===== config.mk =====
export PLATFORM = ihp-sg13g2
export DESIGN_NAME = instr_decode_stage
export DESIGN_NICKNAME = d
export VERILOG_FILES = /design/src/rtl/instr_decode_stage_pkg.sv /design/src/rtl/decode_fifo2.sv /design/src/rtl/instr_decode_stage.sv
export SDC_FILE = /design/constraint.sdc
export NUM_CORES = 1
export LEC_CHECK = 0
export BUFFER_PORTS_ARGS = -buffer_cell sg13g2_buf_2
export CORE_MARGIN = 24
export CORE_UTILIZATION = 55
export DETAILED_ROUTE_END_ITERATION = 8
export PLACE_DENSITY = 0.84
export SLEW_MARGIN = 20
export SYNTH_ARGS = -nofsm -noshare
export SYNTH_HDL_FRONTEND = slang
export SYNTH_SLANG_ARGS = --single-unit

===== constraint.sdc =====
create_clock -name clk -period 1.25 [get_ports clk]
set_input_delay 0.25 -clock clk [delete_from_list [all_inputs] [get_ports clk]]
set_output_delay 0.25 -clock clk [all_outputs]
set_load 0.01 [all_outputs]

===== src/rtl/instr_decode_stage_pkg.sv =====
// Shared types and constants for the instruction decode stage:
// ALU control codes, micro-op layout, field widths and FSM states.
package instr_decode_stage_pkg;

  localparam int OPCODE_W = 4;
  localparam int FIELD_W  = 5;
  localparam int INSTR_W  = OPCODE_W + FIELD_W;

  // Opcodes at or above this value have no ALU mapping
  localparam logic [OPCODE_W-1:0] ILLEGAL_OPC_MIN = 4'd10;

  typedef enum logic [3:0] {
    ALU_ADD  = 4'd0,
    ALU_ADDC = 4'd1,
    ALU_SUB  = 4'd2,
    ALU_SLL  = 4'd3,
    ALU_SRA  = 4'd4,
    ALU_SLLC = 4'd5,
    ALU_SRLC = 4'd6,
    ALU_AND  = 4'd7,
    ALU_OR   = 4'd8,
    ALU_NEG  = 4'd9
  } alu_ctrl_t;

  typedef struct packed {
    alu_ctrl_t          op;
    logic [FIELD_W-1:0] field;
    logic               last;
    logic               illegal;
  } uop_t;

  localparam int UOP_W = $bits(uop_t);

  typedef enum logic {ST_IDLE, ST_EXPAND} dec_state_t;

  function automatic logic is_illegal(input logic [OPCODE_W-1:0] opc);
    return opc >= ILLEGAL_OPC_MIN;
  endfunction

endpackage


===== src/rtl/decode_fifo2.sv =====
// Two-entry micro-op FIFO; head entry is always visible on head_data.
// Storage is cleared on reset so the head reads as zero while empty after reset.
module decode_fifo2
  import instr_decode_stage_pkg::*;
#(
  parameter int W = UOP_W
) (
  input  logic         clk,
  input  logic         reset,
  input  logic         push,
  input  logic [W-1:0] push_data,
  input  logic         pop,
  output logic [W-1:0] head_data,
  output logic         full,
  output logic         empty
);

  logic [W-1:0] mem_q [2];
  logic [W-1:0] mem_d [2];
  logic         wr_ptr_q, wr_ptr_d;
  logic         rd_ptr_q, rd_ptr_d;
  logic [1:0]   cnt_q, cnt_d;
  logic         do_push, do_pop;

  assign full      = (cnt_q == 2'd2);
  assign empty     = (cnt_q == 2'd0);
  assign head_data = mem_q[rd_ptr_q];
  assign do_push   = push && !full;
  assign do_pop    = pop && !empty;

  always_comb begin
    mem_d    = mem_q;
    wr_ptr_d = wr_ptr_q;
    rd_ptr_d = rd_ptr_q;
    if (do_push) begin
      mem_d[wr_ptr_q] = push_data;
      wr_ptr_d        = ~wr_ptr_q;
    end
    if (do_pop) begin
      rd_ptr_d = ~rd_ptr_q;
    end
    cnt_d = cnt_q + {1'b0, do_push} - {1'b0, do_pop};
  end

  always_ff @(posedge clk) begin
    if (reset) begin
      mem_q[0] <= '0;
      mem_q[1] <= '0;
      wr_ptr_q <= 1'b0;
      rd_ptr_q <= 1'b0;
      cnt_q    <= 2'd0;
    end else begin
      mem_q    <= mem_d;
      wr_ptr_q <= wr_ptr_d;
      rd_ptr_q <= rd_ptr_d;
      cnt_q    <= cnt_d;
    end
  end

endmodule


===== src/rtl/instr_decode_stage.sv =====
// Instruction decode stage: maps 9-bit instructions to ALU micro-ops via a 2-entry FIFO.
// Define DECODE_SUB_EXPAND_EN to split Sub into a Neg/Add micro-op pair.
module instr_decode_stage
  import instr_decode_stage_pkg::*;
#(
  parameter bit ILLEGAL_PASS = 1'b1
) (
  input  logic               clk,
  input  logic               reset,
  input  logic               in_valid,
  output logic               in_ready,
  input  logic [INSTR_W-1:0] in_instr,
  output logic               out_valid,
  input  logic               out_ready,
  output alu_ctrl_t          out_op,
  output logic [FIELD_W-1:0] out_field,
  output logic               out_last,
  output logic               out_illegal,
  output logic               err_sticky
);

`ifdef DECODE_SUB_EXPAND_EN
  localparam bit SubExpand = 1'b1;
`else
  localparam bit SubExpand = 1'b0;
`endif

  dec_state_t         state_q, state_d;
  logic [FIELD_W-1:0] pend_field_q, pend_field_d;
  logic               err_q, err_d;

  logic [OPCODE_W-1:0] opc;
  logic [FIELD_W-1:0]  fld;
  logic                accept, push, pop, full, empty;
  uop_t                push_uop, head_uop;
  logic [UOP_W-1:0]    push_bits, head_bits;

  assign opc       = in_instr[INSTR_W-1:FIELD_W];
  assign fld       = in_instr[FIELD_W-1:0];
  assign in_ready  = (state_q == ST_IDLE) && !full;
  assign accept    = in_valid && in_ready;
  assign out_valid = !empty;
  assign pop       = out_valid && out_ready;
  assign push_bits = push_uop;
  assign head_uop  = uop_t'(head_bits);

  always_comb begin
    state_d      = state_q;
    pend_field_d = pend_field_q;
    err_d        = err_q;
    push         = 1'b0;
    push_uop     = '0;
    case (state_q)
      ST_IDLE: begin
        if (accept) begin
          if (is_illegal(opc)) begin
            err_d    = 1'b1;
            push     = ILLEGAL_PASS;
            push_uop = '{op: ALU_ADD, field: fld, last: 1'b1, illegal: 1'b1};
          end else if (SubExpand && (alu_ctrl_t'(opc) == ALU_SUB)) begin
            push         = 1'b1;
            push_uop     = '{op: ALU_NEG, field: fld, last: 1'b0, illegal: 1'b0};
            pend_field_d = fld;
            state_d      = ST_EXPAND;
          end else begin
            push     = 1'b1;
            push_uop = '{op: alu_ctrl_t'(opc), field: fld, last: 1'b1, illegal: 1'b0};
          end
        end
      end
      // Second half of an expanded Sub waits for a free FIFO slot
      ST_EXPAND: begin
        if (!full) begin
          push     = 1'b1;
          push_uop = '{op: ALU_ADD, field: pend_field_q, last: 1'b1, illegal: 1'b0};
          state_d  = ST_IDLE;
        end
      end
      default: state_d = ST_IDLE;
    endcase
  end

  always_ff @(posedge clk) begin
    if (reset) begin
      state_q <= ST_IDLE;
      err_q   <= 1'b0;
    end else begin
      state_q <= state_d;
      err_q   <= err_d;
    end
  end

  always_ff @(posedge clk) begin
    pend_field_q <= pend_field_d;
  end

  decode_fifo2 #(.W(UOP_W)) u_fifo (
    .clk       (clk),
    .reset     (reset),
    .push      (push),
    .push_data (push_bits),
    .pop       (pop),
    .head_data (head_bits),
    .full      (full),
    .empty     (empty)
  );

  assign out_op      = head_uop.op;
  assign out_field   = head_uop.field;
  assign out_last    = head_uop.last;
  assign out_illegal = head_uop.illegal;
  assign err_sticky  = err_q;

endmodule

==> flow_summary_export.csv, run 1 <==
group,metric,value,unit
layout,final_util,71.4,%
setup_path,critPathLaunchType,"flip-flop",
clocking,clkTransAtPathRegs,0.08,ns
sta,setup_viol,0,
global_route,grt.total_usage,4.87,%
setup_path,cp_data_required_time,1.00,ns
floorplanning,num_io_pins,27,
setup_path,r2r_cells,6,
setup_path,worstPathArrival,0.86,ns
floorplanning,die_area,13500,um^2
min_path,min_path_cells,3,
logic_synthesis,synth_ff_type,"dfrbpq_1",
sta,slew_viol_final,0,
min_path,min_path_type,"primary input to flip-flop",
floorplanning,taps,0,
logic_synthesis,avgSynthCellArea,18.2,um^2
setup_path,critPathKind,"flip-flop to output pin",
route,vias,1177,
global_route,grt_pass1_vias,1201,
run_status,status,"completed",
route,drcViolationCount,0,
power,ir_worst_vdd,0.00200,V
logic_synthesis,synth.most_common_cell,"dfrbpq_1",
placed_design,routabilityCongestion,0.513,
power,swShare,17.0,%
placed_design,place_area,3030,um^2
global_route,metal3_usage,7.75,%
logic_synthesis,syn_area,2550,um^2
clocking,cts-buffers-inserted,5,
clocking,cts_tree,"built",
setup_path,cpMaxStageDelayCell,"dfrbpq_2",
clocking,cts_sinks,28,
route,first_iter_violations,80,
layout,layout.nets,226,
logic_synthesis,ys_seq_area_share,53.8,%
sta,fmax,899,MHz
route,firstDrtPassIters,4,
logic_synthesis,synth_top_area_cell,"dfrbpq_1",
clocking,ctsRootBufferMaster,"buf_2",
floorplanning,start_util,58.6,%
sta,worst-slew-pin-transition,0.249,ns
power,pwr-share-comb,10.4,%
power,p_leak,0.0922,uW
sta,finalClockSkew,0.00556,ns
layout,nFillCells,213,
global_route,grt_overflow_total,0,
floorplanning,die_h,116,um
global_route,globalRoutemetal2Util,12.2,%
clocking,cts_max_level,2,
sta,relSlewSlack,90.1,%
sta,min_period_over_period,89.0,%
sta,period_needed,1.11,ns
clocking,cts_buffer_depth,2,
logic_synthesis,synth-seq-cells,28,
placed_design,port_buffers,26,
setup_path,cp_common_cell,"buf_2",
logic_synthesis,synth_cell_type_count,25,
sta,hold_viol_final,0,
power,pwr-share-clk,15.3,%
logic_synthesis,synthTopCellsByArea,"dfrbpq_1 (54%), mux2_1 (7.1%), a21o_1 (5.0%), o21ai_1 (5.0%), and3_1 (4.0%)",
setup_path,crit_chain,"buf_2, mux2_1, buf_2",
power,cellPowerDensity,544,nW/um^2
route,wl_per_cell,22.3,um
sta,rsz0062_at_grt,"no",
logic_synthesis,netlist_instances,140,
sta,finalSetupTns,0,ns
logic_synthesis,synthTopCellsByCount,"dfrbpq_1 (28), inv_1 (16), o21ai_1 (14), a21o_1 (10), mux2_1 (10)",
clocking,hold_buffers,0,
logic_synthesis,yosys_warnings,2,
setup_path,cp_max_fo,6,
global_route,antenna_found_initial,0,
placed_design,dp_hpwl,3.81,mm
power,internal-power,1400,uW
route,vias_per_cell,5.58,
setup_path,slowest_delay,0.23,ns
global_route,grt.busiest_layer,"Metal2",
route,ant_nets,0,
global_route,grt_util_metal4,0.103,%
layout,drive_gt1_share,19.0,%
power,power_switching,287,uW
setup_path,endpoint_kind,"output pin",
sta,fanout_violations,0,
floorplanning,die_width,116,um
global_route,grt_max_degree,9,
logic_synthesis,synth.top_cell.area_share,53.8,%
route,wirelength,4.70,mm
layout,design_area,3100,um^2
layout,antenna_cells,0,
run,maxCapViolCount,0,
floorplanning,rows,17,
power,seqPwrFrac,74.3,%
layout,area_growth,21.8,%
floorplanning,core,4350,um^2
global_route,grt_pass1_wl,7.36,mm
clocking,insertion_delay,0.21,ns
final timing paths:
check                                             startpoint                            end  slack, ns
worst max-delay path            u_fifo.rd_ptr_q$_SDFFE_PP0P_                      out_op[2]       0.14
worst min-delay path                             in_instr[1]   u_fifo.mem_q[3]$_SDFFE_PP0P_       0.20
worst max register to register    u_fifo.cnt_q[0]$_SDFF_PP0_  u_fifo.mem_q[20]$_SDFFE_PP0P_       0.14
worst min register to register  u_fifo.mem_q[1]$_SDFFE_PP0P_   u_fifo.mem_q[1]$_SDFFE_PP0P_       0.31
worst max-delay path, delay by kind of cell, from the launching register on:
kind | cells | cell delay [ns]
flops | 1 | 0.23
buf+inv | 2 | 0.23
mux | 1 | 0.19
cells in the final DEF (no fill, tap or decap), drive strengths merged, types with 3 or more instances in the layout:
| master | instances |
|---|---|
| a21o | 10 |
| a21oi | 9 |
| and3 | 8 |
| and4 | 3 |
| buf | 49 |
| dfrbpq | 28 |
| inv | 16 |
| mux2 | 10 |
| nand2 | 3 |
| nand2b | 4 |
| nand3 | 9 |
| nand4 | 3 |
| nor2 | 7 |
| nor4 | 3 |
| o21ai | 14 |
| tiehi | 28 |
power by group through the flow:
stage	sequential, uW	combinational [uW]	clock (uW)
detailed placement	1280	166	0
global placement	1280	160	0
finish	1260	175	259
CTS	1260	166	267
global route	1250	195	297
floorplan	1280	107	0
per-stage QoR:
step	setup slack, ns	total power (uW)	instances	hold WS [ns]
CTS	0.0570	1690	207	0.194
floorplan	0.296	1390	167	0.270
detailed placement	0.127	1450	202	0.287
global route	0.0294	1750	211	0.184
finish	0.137	1690	211	0.202
global placement	0.183	1440	202	0.277
routing by layer:
layer | wire [um] | share of wire, % | vias to the layer above
Metal2 | 2420 | 51 | 512
Metal4 | 219 | 4.7 | 0
Metal3 | 2060 | 44 | 42
Metal5 | 0 | 0 | -
Metal1 | - | - | 623
sequential cells by signal, indices dropped and copies added (netlist names):
| signal | count |
|---|---|
| u_fifo.mem_q | 22 |
| u_fifo.rd_ptr_q | 1 |
| err_sticky | 1 |
| state_q | 1 |
| u_fifo.wr_ptr_q | 1 |
| u_fifo.cnt_q | 2 |
cell families after synthesis:
family                    synth area share [%]
other                                    0.285
AOI/OAI and AO/OA                         13.2
and+or+nand+nor                           19.3
DFF                                       53.8
buffers and inverters                     5.77
muxes                                     7.12
xor gates and xnor gates                 0.569
what timing repair did:
action / CTS / global route
endpoints found under the hold margin: 0 / 0
gates resized for setup: 1 / 0
setup buffers: 0 / 4
endpoints found under the setup margin: 6 / 5
final cells by class:
type	count	area, um^2	area share (%)
Clock buffer	5	45.4	1.46
Inverter	16	87.1	2.81
Multi-Input combinational cell	90	1020	33.0
Sequential cell	28	1370	44.2
Tie cell	28	203	6.55
Timing Repair Buffer	44	372	12.0
(Power assumes the default switching activity.)
==> inputs of run 2 (changes only) <==
--- a/config.mk
+++ b/config.mk
@@ -7,9 +7,9 @@
 export LEC_CHECK = 0
 export BUFFER_PORTS_ARGS = -buffer_cell sg13g2_buf_2
 export CORE_MARGIN = 24
-export CORE_UTILIZATION = 55
+export CORE_UTILIZATION = 50
 export DETAILED_ROUTE_END_ITERATION = 8
-export PLACE_DENSITY = 0.84
+export PLACE_DENSITY = 0.81
 export SLEW_MARGIN = 20
 export SYNTH_ARGS = -nofsm -noshare
 export SYNTH_HDL_FRONTEND = slang
==> constraint.sdc (replaced) <==
create_clock -name clk -period 0.97 [get_ports clk]
set_input_delay 0.194 -clock clk [delete_from_list [all_inputs] [get_ports clk]]
set_output_delay 0.194 -clock clk [all_outputs]
set_load 0.05 [all_outputs]
==> flow_summary_export.csv, run 2 (synthesis results as in run 1) <==
group,metric,value,unit
run_status,status,"complete, but fails checks",
run_status,violations,"setup timing",
power,ir_worst_vdd,0.00756,V
sta,worst-slew-pin-transition,0.244,ns
sta,period_needed,0.991,ns
route,firstDrtPassIters,4,
clocking,cts_max_level,2,
sta,min_period_over_period,102,%
floorplanning,die_width,119,um
setup_path,cp_data_required_time,0.78,ns
clocking,cts_buffer_depth,2,
route,wirelength,5.04,mm
layout,largestRegisters,"u_fifo.mem_q x22, u_fifo.cnt_q x2",
layout,register_area,1380,um^2
route,vias_per_cell,5.51,
clocking,cts-buffers-inserted,5,
placed_design,dp_hpwl,3.94,mm
route,vias,1207,
sta,whs,0.162,ns
global_route,antenna_found_initial,0,
layout,layout.nets,234,
floorplanning,start_util,52.7,%
global_route,grt_pass1_vias,1227,
sta,fmax,1010,MHz
layout,drive_gt1_share,28.3,%
clocking,hold_buffers,0,
clocking,cts_tree,"built",
clocking,insertion_delay,0.20,ns
layout,final_util,71.6,%
layout,antenna_cells,0,
floorplanning,rows,18,
clocking,cts_sinks,28,
run,maxCapViolCount,0,
clocking,clkTransAtPathRegs,0.05,ns
setup_path,critPathLaunchType,"flip-flop",
layout,final_common_cell,"tiehi",
layout,layout_common_cells,"tiehi (28), dfrbpq_1 (23), buf_2 (22)",
setup_path,cp_max_fo,8,
floorplanning,core,4830,um^2
setup_path,worstPathArrival,0.80,ns
setup_path,endpoint_kind,"output pin",
layout,multi_input_area,1050,um^2
global_route,grt.total_usage,4.99,%
placed_design,place_area,3120,um^2
layout,design_area,3460,um^2
sta,finalClockSkew,0.00347,ns
power,p_leak,0.107,uW
floorplanning,num_io_pins,27,
route,ant_nets,0,
clocking,ctsRootBufferMaster,"buf_4",
sta,slew_viol_final,0,
route,drcViolationCount,0,
placed_design,port_buffers,26,
layout,largest_reg_flops,22,
global_route,grt_overflow_total,0,
global_route,grt_pass1_wl,7.62,mm
sta,finalSetupTns,-0.0375,ns
floorplanning,taps,0,
layout,nFillCells,234,
sta,rsz0062_at_grt,"yes",
placed_design,routabilityCongestion,0.503,
setup_path,critPathKind,"flip-flop to output pin",
min_path,min_path_type,"primary input to flip-flop",
sta,hold_viol_final,0,
floorplanning,die_area,14300,um^2
global_route,grt_max_degree,9,
power,cellPowerDensity,697,nW/um^2
sta,fin_ws,-0.0205,ns
layout,max_flop_register,"u_fifo.mem_q",
sta,relSlewSlack,90.3,%
layout,area_growth,35.8,%
route,wl_per_cell,23.0,um
sta,setup_viol,5,
sta,fanout_violations,0,
route,first_iter_violations,67,
floorplanning,die_h,119,um
[run 2: cell type report]
type / count / share of cell area (%)
Clock buffer: 5 / 2.10
Inverter: 16 / 2.52
Multi-Input combinational cell: 90 / 30.2
Sequential cell: 28 / 39.9
Tie cell: 28 / 5.87
Timing Repair Buffer: 52 / 19.4
[run 2: worst paths after layout]
check / slack (ns) / start / to / cells past startpoint
min reg2reg: 0.30 / err_sticky$_SDFFE_PP0P_ / err_sticky$_SDFFE_PP0P_ / 2
min: 0.16 / in_instr[0] / u_fifo.mem_q[2]$_SDFFE_PP0P_ / 3
max reg2reg: 0.01 / u_fifo.cnt_q[0]$_SDFF_PP0_ / u_fifo.mem_q[19]$_SDFFE_PP0P_ / 6
max: -0.02 / u_fifo.rd_ptr_q$_SDFFE_PP0P_ / out_op[0] / 3
[run 2: stage by stage]
step | std cells | total power [uW] | setup slack (ns)
floorplan | 167 | 1830 | 0.0165
global placement | 210 | 1920 | 0.0181
detailed placement | 210 | 1930 | -0.00841
CTS | 217 | 2380 | -0.0323
global route | 219 | 2490 | -0.0627
finish | 219 | 2410 | -0.0205
[run 2: report_power, final]
group	switching, uW	internal (uW)
Clock	242	191
Sequential	18.3	1610
Combinational	181	167
Total	441	1970
[run 2: routing by layer]
layer	wire (um)	part of all wire, %	track usage [%]
Metal2	2860	57	13.3
Metal3	2000	40	7.37
Metal4	179	3.6	0
Metal5	0	0	0
[run 2: repair_timing]
| item | in CTS | in global routing |
|---|---|---|
| gates resized for setup | 20 | 27 |
| pin swaps | 1 | 11 |
| setup buffers | 2 | 2 |
| endpoints found under the setup margin | 19 | 33 |
[run 2: worst max-delay path, stage by stage, from the launching register on]
cell	delay, ns
dfrbpq_2	0.22
buf_8	0.10
mux2_1	0.18
buf_8	0.10
==> inputs of run 3 (changes only) <==
--- a/config.mk
+++ b/config.mk
@@ -10,6 +10,7 @@
 export CORE_UTILIZATION = 50
 export DETAILED_ROUTE_END_ITERATION = 8
 export PLACE_DENSITY = 0.81
+export REMOVE_ABC_BUFFERS = 1
 export SLEW_MARGIN = 20
 export SYNTH_ARGS = -nofsm -noshare
 export SYNTH_HDL_FRONTEND = slang
==> flow_summary_export.csv, run 3 (synthesis results as in run 1) <==
group,metric,value,unit
power,pwr-share-comb,13.7,%
setup_path,r2r_setup_slack,-0.002,ns
floorplanning,die_area,14300,um^2
power,internal-power,1950,uW
layout,layout.nets,231,
setup_path,endpoint_kind,"output pin",
layout,final_common_cell,"tiehi",
clocking,cts_buffer_depth,2,
sta,relSlewSlack,90.6,%
power,p_leak,0.116,uW
route,first_iter_violations,99,
clocking,cts_max_level,2,
global_route,antenna_found_initial,0,
layout,largest_reg_flops,22,
floorplanning,taps,0,
sta,slew_viol_final,0,
setup_path,critPathKind,"flip-flop to output pin",
clocking,cts-buffers-inserted,5,
sta,finalClockSkew,0.00807,ns
run_status,status,"complete, but fails checks",
floorplanning,die_width,119,um
sta,fmax,1030,MHz
setup_path,slowest_delay,0.21,ns
placed_design,routabilityCongestion,0.506,
sta,rsz0062_at_grt,"yes",
run_status,violations,"setup timing",
power,cellPowerDensity,713,nW/um^2
layout,area_growth,31.8,%
setup_path,cpMaxStageDelayCell,"dfrbpq_2",
layout,drive_gt1_share,26.9,%
run,maxCapViolCount,0,
placed_design,placed_cells,209,
floorplanning,start_util,52.7,%
route,wirelength,5.25,mm
setup_path,crit_chain,"buf_8, mux2_1, buf_4",
route,firstDrtPassIters,4,
clocking,ctsRootBufferMaster,"buf_4",
global_route,grt_overflow_total,0,
sta,worst-slew-pin-transition,0.237,ns
clocking,clkTransAtPathRegs,0.05,ns
sta,setup_viol,2,
setup_path,worstPathArrival,0.78,ns
global_route,grt_pass1_wl,8.13,mm
layout,largestRegisters,"u_fifo.mem_q x22, u_fifo.cnt_q x2",
floorplanning,rows,18,
sta,hold_viol_final,0,
clocking,cts_tree,"built",
power,ir_worst_vdd,0.00724,V
sta,min_period_over_period,100,%
setup_path,cp_data_required_time,0.78,ns
floorplanning,die_h,119,um
setup_path,r2r-end,"u_fifo.mem_q[17]$_SDFFE_PP0P_",
layout,max_flop_register,"u_fifo.mem_q",
clocking,cts_sinks,28,
setup_path,endpoint,"out_field[0]",
sta,period_needed,0.972,ns
layout,layout_common_cells,"tiehi (28), dfrbpq_1 (23), buf_2 (22)",
setup_path,reg2reg_from,"u_fifo.cnt_q[0]$_SDFF_PP0_",
setup_path,cp_max_fo,6,
setup_path,critPathLaunchType,"flip-flop",
clocking,insertion_delay,0.20,ns
route,drcViolationCount,0,
power,swShare,18.5,%
floorplanning,num_io_pins,27,
sta,fanout_violations,0,
min_path,min_path_type,"primary input to flip-flop",
route,wl_per_cell,24.3,um
placed_design,port_buffers,26,
layout,antenna_cells,0,
setup_path,r2r_cells,6,
route,ant_nets,0,
setup_path,startpoint,"u_fifo.rd_ptr_q$_SDFFE_PP0P_",
route,vias,1250,
route,vias_per_cell,5.79,
floorplanning,core,4830,um^2
power,power_switching,442,uW
power,seqPwrFrac,68.2,%
global_route,grt_max_degree,9,
layout,layout.cells.non_filler,216,
power,pwr-share-clk,18.1,%
global_route,grt.total_usage,5.22,%
placed_design,dp_hpwl,4.23,mm
global_route,grt_pass1_vias,1245,
sta,fin_ws,-0.00249,ns
sta,finalSetupTns,-0.00317,ns
## run 3: power groups by stage
stage	clock network, uW	registers, uW	logic (uW)
floorplan	0	1660	157
global placement	0	1650	272
detailed placement	0	1650	281
CTS	438	1630	304
global route	486	1630	351
finish	434	1630	327
## run 3: how the worst min path moves through the flow
stage,startpoint,end,slack [ns],cells after the start
final,in_instr[0],u_fifo.mem_q[2]$_SDFFE_PP0P_,0.17,3
after detailed placement,u_fifo.mem_q[1]$_SDFFE_PP0P_,u_fifo.mem_q[1]$_SDFFE_PP0P_,0.28,2
after floorplan,reset,u_fifo.cnt_q[0]$_SDFF_PP0_,0.25,1
after CTS,in_instr[3],u_fifo.mem_q[5]$_SDFFE_PP0P_,0.17,3
after global placement,u_fifo.mem_q[1]$_SDFFE_PP0P_,u_fifo.mem_q[1]$_SDFFE_PP0P_,0.28,2
after global routing,in_instr[4],u_fifo.mem_q[6]$_SDFFE_PP0P_,0.17,3
## run 3: timing repair
action | 4_1_cts | 5_1_grt
setup endpoints to repair | 24 | 34
setup buffers | 1 | 1
pin swaps | 0 | 9
resized for setup | 21 | 16
hold buffers | 0 | 0
## run 3: metrics by stage
stage	hold slack [ns]	util (%)	power [uW]	setup WS, ns	instance area [um^2]
after floorplan	0.247	-	1820	-0.0546	2690
after CTS	0.171	67.8	2370	-0.0127	3280
after global placement	0.283	64.1	1920	0.0312	3100
final	0.174	69.5	2400	-0.00249	3360
after global routing	0.170	69.5	2470	-0.0670	3360
after detailed placement	0.284	64.1	1930	-0.0271	3100
## run 3: per-layer routing
metal   global-route usage, %  share of wire [%]  wire (um)  vias up
Metal1                      -                  -          -      638
Metal2                   14.4                 59       3070      586
Metal3                   7.32                 39       2040       26
Metal4                      0                2.4        126        0
Metal5                      0                  0          0        -
## run 3: critical path, delay by kind of cell (launching register included)
family	cells	cell delay, ns
muxes	1	0.17
DFF	1	0.21
buffers and inverters	2	0.20
## run 3: cell type report
type	count	area, um^2
Clock buffer	5	72.6
Timing Repair Buffer	49	582
Inverter	16	88.9
Tie cell	28	203
Sequential cell	28	1380
Multi-Input combinational cell	90	1030
Fill cell	218	1470
